--- config.mk ---
export PLATFORM = ihp-sg13g2
export DESIGN_NAME = serial_addsub
export DESIGN_NICKNAME = d
export VERILOG_FILES = /design/src/rtl/serial_addsub.sv
export SDC_FILE = /design/constraint.sdc
export NUM_CORES = 1
export LEC_CHECK = 0
export ABC_AREA = 1
export ABC_CLOCK_PERIOD_IN_PS = 880
export BUFFER_PORTS_ARGS = -buffer_cell sg13g2_buf_2
export CORE_UTILIZATION = 36
export DETAILED_ROUTE_END_ITERATION = 8
export PLACE_DENSITY = 0.59
export SLEW_MARGIN = 20
export SYNTH_ARGS = -nofsm -noshare
export SYNTH_HDL_FRONTEND = slang
export SYNTH_SLANG_ARGS = --single-unit
export TNS_END_PERCENT = 5
--- constraint.sdc ---
create_clock -name clk -period 0.88 [get_ports clk]
set_input_delay 0.176 -clock clk [delete_from_list [all_inputs] [get_ports clk]]
set_output_delay 0.176 -clock clk [all_outputs]
set_load 0.1 [all_outputs]
--- src/rtl/serial_addsub.sv ---
// Digit-serial adder/subtractor: W bits per clock, LSB digit first, D = N/W cycles per operation.
// Define SERIAL_ADDSUB_OVF_EN to build the signed-overflow flag; otherwise ovf is tied to 0.
module serial_addsub #(
  parameter int N = 8,
  parameter int W = 2
) (
  input  logic         clk,
  input  logic         rst_n,
  input  logic         start,
  input  logic         sub,
  input  logic [N-1:0] x,
  input  logic [N-1:0] y,
  input  logic         Cin,
  output logic         busy,
  output logic         done,
  output logic [N-1:0] s,
  output logic         Cout,
  output logic         ovf
);

  localparam int D  = N / W;
  localparam int CW = (D > 1) ? $clog2(D) : 1;
  localparam logic [CW-1:0] LAST = CW'(D - 1);

  typedef enum logic [1:0] {IDLE, RUN, DONE} state_t;

  state_t        state_q, state_d;
  logic [N-1:0]  a_q, b_q;
  logic [N-1:0]  s_q;
  logic          carry_q;
  logic          cout_q;
  logic [CW-1:0] cnt_q;
  logic          accept;
  logic          last;
  logic [W:0]    dsum;

  assign accept = start && (state_q != RUN);
  assign last   = (cnt_q == LAST);
  // Current digit sits in the low W bits; operands shift right after each digit.
  assign dsum   = {1'b0, a_q[W-1:0]} + {1'b0, b_q[W-1:0]} + {{W{1'b0}}, carry_q};

  always_ff @(posedge clk or negedge rst_n) begin
    if (!rst_n) state_q <= IDLE;
    else        state_q <= state_d;
  end

  // NOTE: assigning the default before the case keeps every path driven, so no latch is inferred.
  always_comb begin
    state_d = state_q;
    case (state_q)
      IDLE:    if (start) state_d = RUN;
      RUN:     if (last)  state_d = DONE;
      DONE:    state_d = start ? RUN : IDLE;
      default: state_d = IDLE;
    endcase
  end

  // NOTE: non-blocking assignments so every register samples pre-edge values, matching the hardware.
  always_ff @(posedge clk or negedge rst_n) begin
    if (!rst_n) begin
      a_q     <= '0;
      b_q     <= '0;
      s_q     <= '0;
      carry_q <= 1'b0;
      cout_q  <= 1'b0;
      cnt_q   <= '0;
    end else if (accept) begin
      // Subtraction is x + ~y + 1, so the inversion and the +1 are folded in at capture.
      a_q     <= x;
      b_q     <= sub ? ~y : y;
      carry_q <= sub ? 1'b1 : Cin;
      cnt_q   <= '0;
    end else if (state_q == RUN) begin
      a_q     <= a_q >> W;
      b_q     <= b_q >> W;
      s_q     <= (s_q >> W) | (N'(dsum[W-1:0]) << (N - W));
      carry_q <= dsum[W];
      cnt_q   <= cnt_q + 1'b1;
      if (last) cout_q <= dsum[W];
    end
  end

`ifdef SERIAL_ADDSUB_OVF_EN
  logic ovf_q;

  // Carry into the MSB is recovered from the MSB sum bit and its two operand bits.
  always_ff @(posedge clk or negedge rst_n) begin
    if (!rst_n)
      ovf_q <= 1'b0;
    else if (!accept && state_q == RUN && last)
      ovf_q <= dsum[W] ^ (a_q[W-1] ^ b_q[W-1] ^ dsum[W-1]);
  end

  assign ovf = ovf_q;
`else
  assign ovf = 1'b0;
`endif

  assign busy = (state_q == RUN);
  assign done = (state_q == DONE);
  assign s    = s_q;
  assign Cout = cout_q;

endmodule
==> key figures <==
STA
  • Final min period: 0.889 ns
  • Fin crit share: 101%
  • Hold slack final: 0.133 ns
  • RSZ-0062 raised after global routing: yes
  • Final setup viols: 1
  • Final Hold Viols: 0
  • Slew Viols, Final: 0
  • Worst slew pin tran: 0.228 ns
  • Max-fanout violation count: 0
  • Final Skew: 0.00419 ns
  • FMAX: 1130 MHz
  • Worst slew margin: 90.9%
  • Final worst slack: -0.00850 ns

Power
  • Sequential power share: 48.4%
  • Combinational power share: 40.1%
  • Pint: 3.94 mW
  • Clk pwr share: 11.6%
  • P_sw: 2.11 mW
  • Leakage: 253 nW
  • Power Density: 1890 nW/um^2
  • VDD IR max: 10.5 mV
  • Switching Fraction: 34.9%

Hold path
  • Worst hold path depth: 3
  • Worst Hold Launch: x[6]
  • Min-Delay Path Class: in2reg
  • Hold path endpoint: a_q[6]

Cells and area
  • Finished Layout Cells: 213
  • Most frequent cells in the layout: nand2_1, buf_2, dfrbpq_1
  • Reg area: 1470 sq um
  • Design area: 3200 sq um
  • Ant. Diodes: 0
  • Layout fillers: 442
  • Area grow syn2layout: 23.6%
  • Multi-input logic area: 956 sq um
  • Final core occ: 45.5%
  • Nets: 234
  • Commonest non-fill, non-tap cell in the layout: nand2_1
  • Ratio of cells with drive above 1 in the final layout: 26.8%

Synth
  • Largest cells by area after synthesis: dfrbpq_1, nand2_1, nand3_1
  • Post-Synthesis Cells: 160
  • Flops & latches, synth: 30
  • Largest area contributor in the netlist: dfrbpq_1
  • Yosys warnings: 1
  • Synthesized area per cell: 16.2 sq um
  • Syn Std Cell Area: 2590 sq um
  • Synth Net Count: 181
  • Post-synthesis sequential area ratio: 56.8%
  • Yosys top cell area share: 56.8%
  • Synth cell types: 21

Global route
  • Largest net degree at the start of global routing: 9
  • GR Layer Usage Metal4: 0%
  • All-Layer GR Usage: 4.62%
  • Vias in the first global route: 1,231
  • Metal3 Use GR: 7.70%
  • Grt ovf: 0
  • Global routing usage on Metal2: 11.1%
  • First-pass GRT wire length: 7150 um
  • Initial antenna violation count: 0
  • Top Usage Layer GRT: Metal2

Worst setup path
  • CP max stage delay: 0.18 ns
  • Reg2reg path depth: 6
  • WP buf/inv: 4
  • Largest fanout on the critical path: 6
  • CP Class: reg2out
  • Worst path cell trace: inv_2 > nand2_2 > inv_4 > buf_16 > buf_16
  • RR Endpoint: Cout
  • CP Capture Type: primary output
  • Crit path max-delay family: buffers and inverters
  • Most Frequent Cell on Critical Path: buf_16
  • Crit path DAT: 0.71 ns
  • R2r startpoint: state_q[1]
  • Slowest cell on crit path: dfrbpq_1
  • R2R setup slack: 0.04 ns
  • Worst setup SP type: flip-flop
  • Worst Path Required: 0.70 ns

Placement
  • Dpl cells: 198
  • Post-DP Area: 2950 sq um
  • Placer Congestion: 0.504
  • # port buffers: 31
  • Placement Setup Slack: 0.0151 ns
  • Detail Placement HPWL: 3400 um

Detailed routing
  • Vias/cell: 5.30
  • DRT Pass-1 Iters: 4
  • Total number of vias: 1,129
  • Iteration-0 DRC Markers: 45
  • Final ANT Viol Nets: 0
  • DRT Wirelength: 4440 um
  • Wire per inst: 20.8 um
  • DRC viols: 0

Clock tree
  • TritonCTS clock tree: built
  • CTS root buffer: buf_4
  • H-tree depth: 3
  • Clk slew on worst S/H paths: 0.04 ns
  • CTS max path bufs: 2
  • Clk sinks: 30
  • Num CTS Buffers: 9
  • Worst skew pair latency: 0.22 ns

Floorplan
  • Die area: 14,300 sq um
  • Tap cells: 0
  • IO Pins: 33
  • Initial Utilization: 36.8%
  • Core box area: 7030 sq um
  • Row count: 22
  • Die width: 120 um
  • Die height: 120 um

Run status
  • Failing checks: setup timing
  • Status: finished with violations

Flow run
  • Number of max-cap violations: 0
synthesized netlist by cell type (all sizes together):
cell type / count
buf: 7
a22oi: 2
xor2: 7
xnor2: 3
tielo: 1
nor3: 1
dfrbpq: 30
nand3: 13
nand2: 55
nand2b: 2
o21ai: 9
inv: 14
mux2: 2
or2: 1
a21oi: 5
nor2: 8
cell type report:
cell class,count,area share [%]
Clock buffer,9,4.09
Clock inverter,2,0.341
Inverter,14,2.78
Multi-Input combinational cell,108,29.9
Sequential cell,30,46.0
Tie cell,1,0.227
Timing Repair Buffer,49,16.6
worst max path at each step:
| stage | startpoint | end | slack, ns | depth (start not counted) |
|---|---|---|---|---|
| 3_5_place_dp | state_q[0] | cnt_q[1] | 0.02 | 5 |
| 2_1_floorplan | state_q[0] | s[7] | 0.01 | 5 |
| 6_report | state_q[1] | busy | -0.009 | 5 |
| 4_1_cts | state_q[1] | busy | -0.02 | 5 |
| 5_1_grt | state_q[1] | busy | -0.06 | 5 |
| 3_3_place_gp | state_q[0] | cnt_q[1] | 0.03 | 5 |
cells by family (layout without fill, tap and decap cells):
kind of cell	count (synthesis)	after routing	synth area share (%)
other	1	1	0.281
buffers and inverters	21	74	6.04
multiplexers	2	2	1.40
XOR/XNOR	10	10	5.61
AO/OA/AOI/OAI	16	16	5.75
AND/OR/NAND/NOR	80	80	24.1
flip-flops	30	30	56.8
sequential cells by signal, summed over array words and instances (netlist names):
| name | flops |
|---|---|
| a_q | 8 |
| b_q | 8 |
| s | 8 |
| cnt_q | 2 |
| state_q | 2 |
| Cout | 1 |
| carry_q | 1 |
stage by stage:
stage / setup TNS [ns] / power (mW)
final: -0.00850 / 6.05
after global routing: -0.0887 / 6.39
after CTS: -0.0188 / 6.03
after detailed placement: 0 / 5.17
after global placement: 0 / 5.12
after floorplan: 0 / 4.57
timing repair:
item                                   4_1_cts  5_1_grt
setup endpoints to repair                    2       15
endpoints found under the hold margin        0        0
resized for setup                            7        6
setup buffers                                2        2
hold buffers                                 0        0
pin swaps                                    1        1
worst min-delay path, delay by kind of cell:
family	cells	cell delay [ns]
buffers and inverters	2	0.09
AO/OA/AOI/OAI	1	0.05
power groups by stage:
stage	Combinational, mW	Sequential (mW)	Clock [mW]
after floorplan	0.991	3.57	0
after global placement	2.19	2.94	0
after detailed placement	2.22	2.95	0
after CTS	2.37	2.94	0.718
after global routing	2.62	2.99	0.783
final	2.42	2.93	0.701
metal layers:
metal	routed length (um)	share of wire, %
Metal3	2190	49
Metal4	10	0.23
Metal2	2230	50
Metal5	0	0
Note: power is estimated with default switching activity, not from simulation.
